--- config.mk ---
export PLATFORM = ihp-sg13g2
export DESIGN_NAME = game_ctrl
export DESIGN_NICKNAME = d
export VERILOG_FILES = /design/src/rtl/game_ctrl.sv
export SDC_FILE = /design/constraint.sdc
export NUM_CORES = 1
export LEC_CHECK = 0
export CELL_PAD_IN_SITES_DETAIL_PLACEMENT = 1
export CELL_PAD_IN_SITES_GLOBAL_PLACEMENT = 1
export CORE_ASPECT_RATIO = 1.1
export CORE_MARGIN = 20
export CORE_UTILIZATION = 35
export DETAILED_ROUTE_END_ITERATION = 10
export DONT_BUFFER_PORTS = 1
export PLACE_DENSITY = 0.74
export SYNTH_ARGS = -nofsm -noshare
export SYNTH_HDL_FRONTEND = slang
export SYNTH_SLANG_ARGS = --single-unit
export TNS_END_PERCENT = 100
--- constraint.sdc ---
create_clock -name clk -period 2.05 [get_ports clk]
set_input_delay 0.41 -clock clk [delete_from_list [all_inputs] [get_ports clk]]
set_output_delay 0.41 -clock clk [all_outputs]
set_load 0.005 [all_outputs]
--- src/rtl/game_ctrl.sv ---
// Frame-synchronous game sequencer: decides when the playfield runs, pauses,
// respawns, advances a level or ends, and owns the lives/level/BCD score registers.
module game_ctrl #(
    parameter int FRAME_LINE   = 480,
    parameter int LIVES        = 3,
    parameter int HIT_FRAMES   = 120,
    parameter int CLEAR_FRAMES = 90,
    parameter int OVER_FRAMES  = 60
) (
    input  logic        clk,
    input  logic        reset,
    input  logic [10:0] x,
    input  logic [10:0] y,
    input  logic [1:0]  btn1,
    input  logic [1:0]  btn2,
    input  logic        kill,
    input  logic        hit,
    input  logic        cleared,
    input  logic        landed,
    output logic [2:0]  state,
    output logic        run,
    output logic        frame_tick,
    output logic        wave_init,
    output logic        respawn,
    output logic [3:0]  level,
    output logic [1:0]  lives,
    output logic [15:0] score
);

    typedef enum logic [2:0] {
        TITLE = 3'd0,
        PLAY  = 3'd1,
        HIT   = 3'd2,
        CLEAR = 3'd3,
        OVER  = 3'd4
    } state_t;

    state_t      cur, nxt;
    logic [7:0]  timer, timer_d;
    logic [3:0]  level_d;
    logic [1:0]  lives_d;
    logic [15:0] score_d;
    logic        wave_d, respawn_d;
    logic        btn_prev, rst_d, any_btn, start, expire;

    // rst_d masks the first cycle after reset so a button held through
    // reset release is seen as already pressed.
    assign any_btn = |{btn1, btn2};
    assign start   = any_btn & ~btn_prev & ~rst_d;
    assign expire  = frame_tick && (timer == 8'd1);
    assign state   = cur;

    function automatic logic [15:0] add10(input logic [15:0] s);
        logic [15:0] r;
        logic        c;
        r = s;
        c = 1'b1;
        if (s[15:4] == 12'h999) return s;
        for (int i = 1; i < 4; i++) begin
            if (c) begin
                if (r[i*4 +: 4] == 4'd9) begin
                    r[i*4 +: 4] = 4'd0;
                end else begin
                    r[i*4 +: 4] = r[i*4 +: 4] + 4'd1;
                    c = 1'b0;
                end
            end
        end
        return r;
    endfunction

    always_ff @(posedge clk) begin
        if (reset) begin
            cur        <= TITLE;
            run        <= 1'b0;
            frame_tick <= 1'b0;
            wave_init  <= 1'b0;
            respawn    <= 1'b0;
            level      <= 4'd0;
            lives      <= 2'd0;
            score      <= 16'd0;
            timer      <= 8'd0;
            btn_prev   <= 1'b0;
            rst_d      <= 1'b1;
        end else begin
            cur        <= nxt;
            run        <= (nxt == PLAY);
            frame_tick <= (x == 11'd0) && (y == 11'(FRAME_LINE));
            wave_init  <= wave_d;
            respawn    <= respawn_d;
            level      <= level_d;
            lives      <= lives_d;
            score      <= score_d;
            timer      <= timer_d;
            btn_prev   <= any_btn;
            rst_d      <= 1'b0;
        end
    end

    always_comb begin
        nxt = cur;
        case (cur)
            TITLE: if (start) nxt = PLAY;
            PLAY: begin
                if (landed)       nxt = OVER;
                else if (hit)     nxt = (lives <= 2'd1) ? OVER : HIT;
                else if (cleared) nxt = CLEAR;
            end
            HIT:   if (expire) nxt = PLAY;
            CLEAR: if (expire) nxt = PLAY;
            OVER:  if (start && timer == 8'd0) nxt = TITLE;
            default: nxt = TITLE;
        endcase
    end

    always_comb begin
        level_d   = level;
        lives_d   = lives;
        score_d   = score;
        wave_d    = 1'b0;
        respawn_d = 1'b0;
        timer_d   = (frame_tick && timer != 8'd0) ? timer - 8'd1 : timer;
        if (cur == PLAY && kill) score_d = add10(score);
        case (cur)
            TITLE: begin
                if (start) begin
                    score_d   = 16'd0;
                    lives_d   = 2'(LIVES);
                    level_d   = 4'd1;
                    wave_d    = 1'b1;
                    respawn_d = 1'b1;
                end
            end
            PLAY: begin
                if (landed) begin
                    lives_d = 2'd0;
                    timer_d = 8'(OVER_FRAMES);
                end else if (hit) begin
                    if (lives <= 2'd1) begin
                        lives_d = 2'd0;
                        timer_d = 8'(OVER_FRAMES);
                    end else begin
                        lives_d = lives - 2'd1;
                        timer_d = 8'(HIT_FRAMES);
                    end
                end else if (cleared) begin
                    timer_d = 8'(CLEAR_FRAMES);
                end
            end
            HIT: if (expire) respawn_d = 1'b1;
            CLEAR: begin
                if (expire) begin
                    level_d   = (level == 4'd15) ? 4'd15 : level + 4'd1;
                    wave_d    = 1'b1;
                    respawn_d = 1'b1;
                end
            end
            default: ;
        endcase
    end

endmodule

--- ihp-sg13g2_excerpts/config.mk ---
# Some lines of ihp-sg13g2/config.mk
# A value set with ?= is a default, which the design's own settings replace.
export DONT_USE_CELLS += \
sg13g2_lgcp_1 \
sg13g2_sighold \
sg13g2_slgcp_1 \
sg13g2_dfrbp_2
export IO_PLACER_V ?= Metal2
export IO_PLACER_H ?= Metal3
export MIN_ROUTING_LAYER    ?= Metal2
export MAX_ROUTING_LAYER    ?= Metal5
--- ihp-sg13g2_excerpts/tech.lef ---
# Some lines of ihp-sg13g2/lef/sg13g2_tech.lef
LAYER Metal2
  TYPE ROUTING ;
  DIRECTION VERTICAL ;
  PITCH 0.48 ;
  WIDTH 0.20 ;
END Metal2
LAYER Metal3
  TYPE ROUTING ;
  DIRECTION HORIZONTAL ;
  PITCH 0.42 ;
  WIDTH 0.20 ;
END Metal3
LAYER Metal4
  TYPE ROUTING ;
  DIRECTION VERTICAL ;
  PITCH 0.48 ;
  WIDTH 0.20 ;
END Metal4
LAYER Metal5
  TYPE ROUTING ;
  DIRECTION HORIZONTAL ;
  PITCH 0.42 ;
  WIDTH 0.20 ;
END Metal5
# Some lines of ihp-sg13g2/lef/sg13g2_stdcell.lef
SITE CoreSite
  CLASS CORE ;
  SIZE 0.48 BY 3.78 ;
END CoreSite
--- ihp-sg13g2_excerpts/setRC.tcl ---
# Some lines of ihp-sg13g2/setRC.tcl
# kohm/um and pF/um, for estimates until the routed wires are extracted.
set_layer_rc -layer Metal2 -resistance 2.53519E-03 -capacitance 1.69121E-04
set_layer_rc -layer Metal3 -resistance 1.54329E-03 -capacitance 1.82832E-04
set_layer_rc -layer Metal4 -resistance 6.31424E-04 -capacitance 1.66454E-04
set_layer_rc -layer Metal5 -resistance 6.84051E-04 -capacitance 8.57431E-05
set_wire_rc -signal -resistance 2.07259E-03 -capacitance 1.73072E-04
set_wire_rc -clock -resistance 2.48603E-03 -capacitance 1.44812E-04
--- ihp-sg13g2_excerpts/cells.lib ---
/* An excerpt, not the whole library; the values are those that the flow read. It holds, for a
   selection of cell families, the type with the most total area after synthesis. Some cells of the
   worst setup path after synthesis are included. Some of that path's arcs have their delay table,
   in full. The other tables are samples, cut to their first index points. Everything else is left
   out. */
/* ihp-sg13g2/lib/sg13g2_stdcell_typ_1p20V_25C.lib */
library (sg13g2_stdcell_typ_1p20V_25C) {
  delay_model : table_lookup;
  capacitive_load_unit (1,pf);
  leakage_power_unit : "1pW";
  time_unit : "1ns";
  voltage_unit : "1V";
  input_threshold_pct_fall : 50;
  input_threshold_pct_rise : 50;
  nom_temperature : 25;
  nom_voltage : 1.2;
  output_threshold_pct_fall : 50;
  output_threshold_pct_rise : 50;
  slew_lower_threshold_pct_fall : 20;
  slew_lower_threshold_pct_rise : 20;
  slew_upper_threshold_pct_fall : 80;
  slew_upper_threshold_pct_rise : 80;
  operating_conditions (sg13g2_stdcell_typ_1p20V_25C) {
    process : 1;
    temperature : 25;
    voltage : 1.2;
  }
  lu_table_template (TIMING_DELAY_7x7ds1) {
    variable_1 : input_net_transition;
    variable_2 : total_output_net_capacitance;
  }
  power_lut_template (passive_POWER_7x1ds1) {
    variable_1 : input_transition_time;
  }
  cell (sg13g2_a21oi_1) {
    area : 9.072;
    cell_leakage_power : 114.477;
    pin (Y) {
      direction : "output";
      function : "!((A1*A2)+B1)";
      max_capacitance : 0.3;
    }
    pin (A1) {
      direction : "input";
      capacitance : 0.00301392;
      rise_capacitance : 0.00298592;
      fall_capacitance : 0.00304192;
    }
    pin (A2) {
      direction : "input";
      capacitance : 0.00304949;
      rise_capacitance : 0.00309582;
      fall_capacitance : 0.00300316;
    }
    pin (B1) {
      direction : "input";
      capacitance : 0.00287829;
      rise_capacitance : 0.0029488;
      fall_capacitance : 0.00280779;
    }
  }
  cell (sg13g2_buf_2) {
    area : 9.072;
    pin (X) {
      direction : "output";
      function : "A";
      max_capacitance : 0.6;
      timing () {
        related_pin : "A";
        timing_sense : positive_unate;
        timing_type : combinational;
        cell_fall (TIMING_DELAY_7x7ds1) {
          index_1 ("0.0186, 0.0966, 0.174, 0.3294, 0.6408, 1.263, 2.5074");
          index_2 ("0.001, 0.0468, 0.078, 0.1296, 0.216, 0.36, 0.6");
          values ( \
            "0.0610477, 0.122568, 0.157706, 0.215185, 0.311077, 0.470558, 0.736255", \
            "0.0973287, 0.160149, 0.195372, 0.252816, 0.348678, 0.508213, 0.773823", \
            "0.121182, 0.185907, 0.221283, 0.278717, 0.374545, 0.533945, 0.799671", \
            "0.154834, 0.224317, 0.259635, 0.317004, 0.4127, 0.572011, 0.837483", \
            "0.200369, 0.278554, 0.314848, 0.371552, 0.466412, 0.625818, 0.890958", \
            "0.25536, 0.348347, 0.386094, 0.442896, 0.537948, 0.696205, 0.961124", \
            "0.323575, 0.436744, 0.478766, 0.539276, 0.635419, 0.794093, 1.05872" \
          );
        }
      }
    }
    pin (A) {
      direction : "input";
      capacitance : 0.00261926;
      rise_capacitance : 0.002663;
      fall_capacitance : 0.00257552;
    }
  }
  cell (sg13g2_dfrbpq_1) {
    area : 48.9888;
    cell_leakage_power : 510.516;
    pin (Q) {
      direction : "output";
      function : "IQ";
      max_capacitance : 0.3;
    }
    pin (CLK) {
      direction : "input";
      capacitance : 0.00276968;
      rise_capacitance : 0.00296935;
      fall_capacitance : 0.00253673;
      internal_power () {
        rise_power (passive_POWER_7x1ds1) {
          index_1 ("0.0186, 0.0966, 0.174");
          values ( \
            "0.0110468, 0.0106605, 0.0106869" \
          );
        }
      }
    }
    pin (D) {
      direction : "input";
      capacitance : 0.00141962;
      rise_capacitance : 0.00140953;
      fall_capacitance : 0.00142972;
    }
    pin (RESET_B) {
      direction : "input";
      capacitance : 0.00508666;
      rise_capacitance : 0.00509659;
      fall_capacitance : 0.00507838;
    }
    ff (IQ,IQN) {
      clear : "RESET_B'";
      clocked_on : "CLK";
      next_state : "D";
    }
  }
  cell (sg13g2_nand3_1) {
    area : 9.072;
    pin (Y) {
      direction : "output";
      function : "!(A*B*C)";
      max_capacitance : 0.3;
      timing () {
        related_pin : "B";
        timing_sense : negative_unate;
        timing_type : combinational;
        cell_rise (TIMING_DELAY_7x7ds1) {
          index_1 ("0.0186, 0.0966, 0.174, 0.3294, 0.6408, 1.263, 2.5074");
          index_2 ("0.001, 0.0234, 0.039, 0.0648, 0.108, 0.18, 0.3");
          values ( \
            "0.0295372, 0.0930953, 0.136422, 0.208544, 0.327595, 0.527243, 0.85908", \
            "0.057047, 0.136423, 0.18092, 0.252667, 0.372284, 0.571684, 0.903882", \
            "0.0721303, 0.171405, 0.220565, 0.294749, 0.414805, 0.614123, 0.946171", \
            "0.0919035, 0.226326, 0.287454, 0.373062, 0.500542, 0.702267, 1.03455", \
            "0.116275, 0.306293, 0.388494, 0.499949, 0.652717, 0.873069, 1.21365", \
            "0.142293, 0.409546, 0.527117, 0.676919, 0.880621, 1.15463, 1.53984", \
            "0.164137, 0.535143, 0.703779, 0.922972, 1.20536, 1.57533, 2.06682" \
          );
        }
      }
    }
    pin (A) {
      direction : "input";
      capacitance : 0.00287977;
      rise_capacitance : 0.00291574;
      fall_capacitance : 0.0028438;
    }
    pin (B) {
      direction : "input";
      capacitance : 0.00300949;
      rise_capacitance : 0.00311491;
      fall_capacitance : 0.00290407;
    }
    pin (C) {
      direction : "input";
      capacitance : 0.00297917;
      rise_capacitance : 0.00310025;
      fall_capacitance : 0.00285809;
    }
  }
  cell (sg13g2_nor2_1) {
    area : 7.2576;
    cell_leakage_power : 82.9235;
    pin (Y) {
      direction : "output";
      function : "!(A+B)";
      max_capacitance : 0.3;
    }
    pin (A) {
      direction : "input";
      capacitance : 0.00304068;
      rise_capacitance : 0.00301218;
      fall_capacitance : 0.00306918;
    }
    pin (B) {
      direction : "input";
      capacitance : 0.00291906;
      rise_capacitance : 0.00299277;
      fall_capacitance : 0.00284534;
    }
  }
  cell (sg13g2_or4_1) {
    area : 14.5152;
    pin (X) {
      direction : "output";
      function : "(A+B+C+D)";
      max_capacitance : 0.3;
      timing () {
        related_pin : "A";
        timing_sense : positive_unate;
        timing_type : combinational;
        cell_fall (TIMING_DELAY_7x7ds1) {
          index_1 ("0.0186, 0.0966, 0.174, 0.3294, 0.6408, 1.263, 2.5074");
          index_2 ("0.001, 0.0234, 0.039, 0.0648, 0.108, 0.18, 0.3");
          values ( \
            "0.186325, 0.273292, 0.314355, 0.376627, 0.47518, 0.635858, 0.90263", \
            "0.21251, 0.299456, 0.341238, 0.403, 0.501472, 0.662333, 0.928837", \
            "0.231399, 0.318971, 0.360401, 0.422785, 0.520952, 0.681753, 0.948369", \
            "0.259576, 0.349301, 0.391453, 0.454151, 0.552887, 0.713769, 0.980452", \
            "0.297874, 0.392412, 0.436033, 0.500334, 0.599201, 0.760749, 1.0277", \
            "0.342544, 0.448359, 0.494647, 0.560988, 0.661532, 0.823234, 1.09098", \
            "0.390952, 0.517973, 0.570618, 0.642783, 0.748923, 0.912335, 1.18113" \
          );
        }
      }
    }
    pin (A) {
      direction : "input";
      capacitance : 0.00258785;
      rise_capacitance : 0.00260102;
      fall_capacitance : 0.00257468;
    }
    pin (B) {
      direction : "input";
      capacitance : 0.00249715;
      rise_capacitance : 0.00253225;
      fall_capacitance : 0.00246206;
    }
    pin (C) {
      direction : "input";
      capacitance : 0.00246439;
      rise_capacitance : 0.00251537;
      fall_capacitance : 0.00241342;
    }
    pin (D) {
      direction : "input";
      capacitance : 0.00238229;
      rise_capacitance : 0.00248657;
      fall_capacitance : 0.00227801;
    }
  }
}
---- Yosys cells after proc, flatten, opt, wreduce, memory -nomap -nowiden ----
Index checks and enable logic that the tools add are counted.
word-level totals
  bits in registers ....................... 39
  memory bits (read-only) ................. 0
  output and inout port bits .............. 29
  latch bits .............................. 0
  memories ................................ 0
  bits in writable memories ............... 0
operators by class
  mux-type cells .......................... 47
  equal/unequal tests ..................... 15
  add/subtract/negate cells ............... 6
  bitwise logic cells ..................... 4
  magnitude comparators ................... 1
  multiply operators ...................... 0
  div/mod/pow operators ................... 0
  shifts and indexed selects .............. 0
  reduce and logical (&&, ||, !) cells .... 15
operators by type and width
  cell                    count
  $mux W16                5
  $mux W8                 5
  $mux W4                 8
  $mux W3                 7
  $add A4 B1 Y4 const B   4
  $eq A4 B4 Y1 const B    4
  $eq A12 B12 Y1 const B  1
  $mux W1                 12
  $pmux W3 S4             1
  $eq A11 B9 Y1 const B   1
  $logic_not A11 Y1       1
  $eq A8 B1 Y1 const B    1
  $logic_not A8 Y1        1
  $mux W2                 4
  $pmux W4 S2             1
  $reduce_bool A8 Y1      1
  $sub A8 B1 Y8 const B   1
  $mux W7                 1
  $eq A3 B1 Y1 const B    2
  $eq A3 B2 Y1 const B    2
  $reduce_and A3 Y1       2
  $logic_and A1 B1 Y1     5
  $ne A2 B2 Y1 const B    2
  $pmux W1 S2             2
  other kinds (11)        14

---- Logic depth before layout (Yosys ltp) ----
  depth after elaboration ................. 13
  gate-level depth with buffers ........... 6
  mapped depth without buffers ............ 5

---- Least setup slack after synthesis ----
No wires, ideal clock.
  path type ............................... input port to flip-flop
  start point ............................. input port btn2[0]
  end point ............................... register score[10]
  data arrival time ....................... 0.998 ns
  path buffers ............................ 1
  required time ........................... 1.926 ns
  setup slack ............................. 0.927 ns
  stages .................................. 5
  cells stage by stage .................... or4_1 nand3_1 nand2b_2 buf_2 a21oi_1
on the way
  cells in the longest elaborated chain, start to end .. 5
ends and longest elaborated chain
  item                        line  text
  from (decl)                 15    input logic [1:0] btn2,
  $reduce_or A4 Y1            48    assign any_btn = |{btn1, btn2};
  $and A1 B1 Y1 (2 in a row)  49    assign start = any_btn & ~btn_prev & ~rst_d;
  $mux W16                    126   if (start) begin
  $mux W16                    124   case (cur)
  to (signal assigned)        93    score <= score_d;
  to (decl)                   27    output logic [15:0] score
Every way passes these cells.
A chain may end at the register's enable or synchronous reset.

---- Worst setup path after layout ----
  start point ............................. register cur[0], in the netlist state[0]
  end point ............................... register score[10]
on the way
  cells in the longest elaborated chain, start to end .. 5
ends and longest elaborated chain
  item                    line  text
  from (decl)             38    state_t cur, nxt;
  from (signal assigned)  86    cur <= nxt;
  $eq A3 B1 Y1            123   if (cur == PLAY && kill) score_d = add10(score);
  $logic_and A1 B1 Y1     123
  $mux W16                123
  $mux W16                126
  $mux W16 (*)            124
Every way passes the cells marked *; elsewhere a longest branch is shown, timed or not.

---- Cells and area after synthesis, for the excerpt's cell types ----
cells by type
  library cell                   count  area of all instances (um2)
  dfrbpq_1                       35     1714.6
  nor2_1                         33     239.5
  a21oi_1                        19     172.4
  nand3_1                        8      72.6
  or4_1                          3      43.5
  buf_2                          2      18.1
  types not in the excerpt (28)  131    1313.6
  all cells                      231    3574.4

---- Cell delays on the worst setup path before layout ----
No wires, ideal clock.
launch
  path type ............................... input port to flip-flop
  input arrival ........................... 0.4100 ns
arc by arc
  library cell  arc      edge in and out  input transition (ns)  load (pF)  cell delay (ns)  output arrival (ns)
  or4_1         A to X   fall to fall     0.0000                 0.0108     0.2182           0.6282
  nand3_1       B to Y   fall to rise     0.0670                 0.0175     0.1006           0.7288
  nand2b_2      B to Y   rise to fall     0.0947                 0.0139     0.0823           0.8111
  buf_2         A to X   fall to fall     0.0656                 0.0322     0.1254           0.9366
  a21oi_1       B1 to Y  fall to rise     0.0617                 0.0014     0.0618           0.9984
at the end point
  data arrival time ....................... 0.9984 ns
  required time ........................... 1.9257 ns
  setup slack ............................. 0.9273 ns

==> results.toml <==
[power]
pwr-share-clk_pct = 23.7
total_leakage_power_nw = 355
comb_power_share_pct = 6.7
p_switching_mw = 0.237
power.share.sequential_pct = 69.6
power_density_nw_per_um2 = 355
p_int_mw = 1.16
vdd_drop_max_uv = 2690
switching_share_pct = 17.0

[synth]
synth-xor-area-share_pct = 1.62
synth.area.mux_share_pct = 3.60
synth_largest_area_cell = "dfrbpq_1"
yosys.area_share.simple_pct = 33.5
synth-warning-count = 1
yosysSeqAreaShare_pct = 48.0
synth_comb_area_leader = "simple AND/OR/NAND/NOR gates"
netlist_instances = 231
synth_compound_area_share_pct = 9.29
ys_seq_elements = 35
syn-cell-area_um2 = 3570
synth_top_area_share_pct = 48.0
synth.distinct_cells = 34
synth_area_leaders = "dfrbpq_1, nor2_1, a21oi_1"
syn_area_per_cell_um2 = 15.5
synth_flop_cell = "dfrbpq_1"

[cells_and_area]
syn2layout_area_growth_pct = 10.2
drive_gt1_share_pct = 6.57
num-nets-final = 303
final_util_pct = 40.2
num_antenna_cells = 0
layout_common_cells = "dfrbpq_1, tiehi, nor2_1, a21oi_1, inv_1"
fin_area_um2 = 3940

[detailed_routing]
first_pass_iters = 4
drtAntennaViolNets = 0
drtIter0Drc = 73
vias = 1564
wl_mm = 7.32
wire_per_inst_um = 26.7
viasPerCell = 5.71
remaining_drc_errors = 0

[clock_tree]
cts_root_buf = "buf_4"
clock_sinks = 35
path_clk_slew_ns = 0.04
htreeDepth = 3
cts-buffers-inserted = 9
postCtsSetupRepairBufs = 0
cts_tree = "built"
clk_latency_ns = 0.23
cts_buffer_depth = 2
cts_resized = 0
holdBufCountCts = 0

[global_route]
antenna_found_initial = 0
grt_pass1_vias = 1687
grt_pass1_wl_mm = 11.4
grt_use_total_pct = 5.34
grt_max_degree = 19
grt_remaining_overflow = 0

[placed_design]
io_buffers = 0
gp_routability_congestion = 0.640
dp_slack_ns = 0.671
dp_hpwl_mm = 5.80
placed_area_um2 = 3780

[floorplan]
die_w_um = 136
die_area_um2 = 19900
initial_core_util_pct = 36.5
core_um2 = 9800
ios = 61
fp.dieH_um = 146
num_rows = 27
n_tap_cell = 0

[sta]
fin_crit_ns = 1.35
slew_headroom_pct = 88.4
timing.final.ws_setup_ns = 0.697
hold_ws_ns = 0.208
tightest_slew_ns = 0.290
setup_tns_ns = 0
setup_violations = 0
fmax_mhz = 739
drv_fanout = 0
hold_viol_final = 0
skew_ns = 0.00370
slew_viol_final = 0
rsz0062_at_grt = "no"
period_share_pct = 66.0

[worst_setup_path]
cp_data_arrival_time_ns = 1.45
endpoint_kind = "register"
path_delay_family = "simple AND/OR/NAND/NOR gates"
slowest_delay_ns = 0.29
critPathKind = "register to register"
path_cells = "nor2b_2, nand3_1, nor2_1, nand4_1, a21oi_1"
critPathBufInv = 0
critical-path-slowest-cell = "dfrbpq_1"
cp.required_ns = 2.15
crit_fanout = 8
start_kind = "register"

[worst_hold_path]
hold_path_class = "input pin to register"

[job]
drv_cap = 0

[status]
status = "complete, no violations"
==> power groups by stage <==
stage	Clock (mW)	Sequential [mW]	Combinational (mW)
floorplan	0	0.976	0.0817
global placement	0	0.984	0.0918
detailed placement	0	0.984	0.0927
CTS	0.345	0.974	0.0934
global route	0.376	0.975	0.109
finish	0.331	0.973	0.0940
==> metal layers <==
layer / share of wire [%] / GRT usage (%) / wire [um] / vias to the layer above
Metal5: 0 / 0 / 0 / -
Metal4: 0.37 / 0 / 27 / 0
Metal3: 45 / 8.28 / 3260 / 6
Metal2: 55 / 13.6 / 4030 / 690
Metal1: - / - / - / 868
==> logic make-up (layout without fill, tap and decap cells) <==
kind of cell | Yosys count | count (layout)
simple gates | 129 | 129
flops | 35 | 35
xor+xnor | 4 | 4
buf+inv | 20 | 26
mux | 7 | 7
other cells | 2 | 39
compound gates | 34 | 34
==> metrics by stage <==
step                      cells  power, mW
after floorplan             268       1.06
after global placement      260       1.08
after detailed placement    260       1.08
after CTS                   274       1.41
after global routing        274       1.46
final                       274       1.40
==> cells in the mapped netlist, types with 3 or more instances <==
cell and count:
a221oi_1 3, nor2_1 33, and2_1 3, inv_1 11, or3_1 3, buf_1 7, or2_1 7, a21oi_1 19
dfrbpq_1 35, o21ai_1 10, nand2_1 15, mux2_1 6, or4_1 3, nor2b_1 8, nand3b_1 4, nor4_1 10
nand2b_1 8, nand3_1 8, nor3_1 14
==> worst reg2reg max path, delay by kind of cell (launching register included) <==
| family | cells | stage delay [ns] |
|---|---|---|
| compound gates | 1 | 0.09 |
| flops | 1 | 0.29 |
| simple gates | 4 | 0.84 |
==> final timing paths <==
path,slack (ns),startpoint,to,depth (start not counted)
max,0.70,state[0]$_SDFF_PP0_,score[10]$_SDFF_PP0_,5
min,0.21,reset,rst_d$_DFF_P_,0
max reg2reg,0.70,state[0]$_SDFF_PP0_,score[10]$_SDFF_PP0_,5
min reg2reg,0.32,timer[7]$_SDFF_PP0_,timer[7]$_SDFF_PP0_,1
==> final cells by class <==
class,count,area [um2]
inverter,11,59.9
timing repair buffer,1,7.26
sequential,35,1710
tie,39,283
multi-input combinational,174,1720
fill,700,5860
clock buffer,9,131
clock inverter,5,27.2
==> flip-flops by register name (all words and copies together) (netlist names) <==
register and count:
timer 8, run 1, respawn 1, lives 2, wave_init 1, btn_prev 1, score 12, rst_d 1
frame_tick 1, level 4, state 3
(Power assumes the default switching activity.)
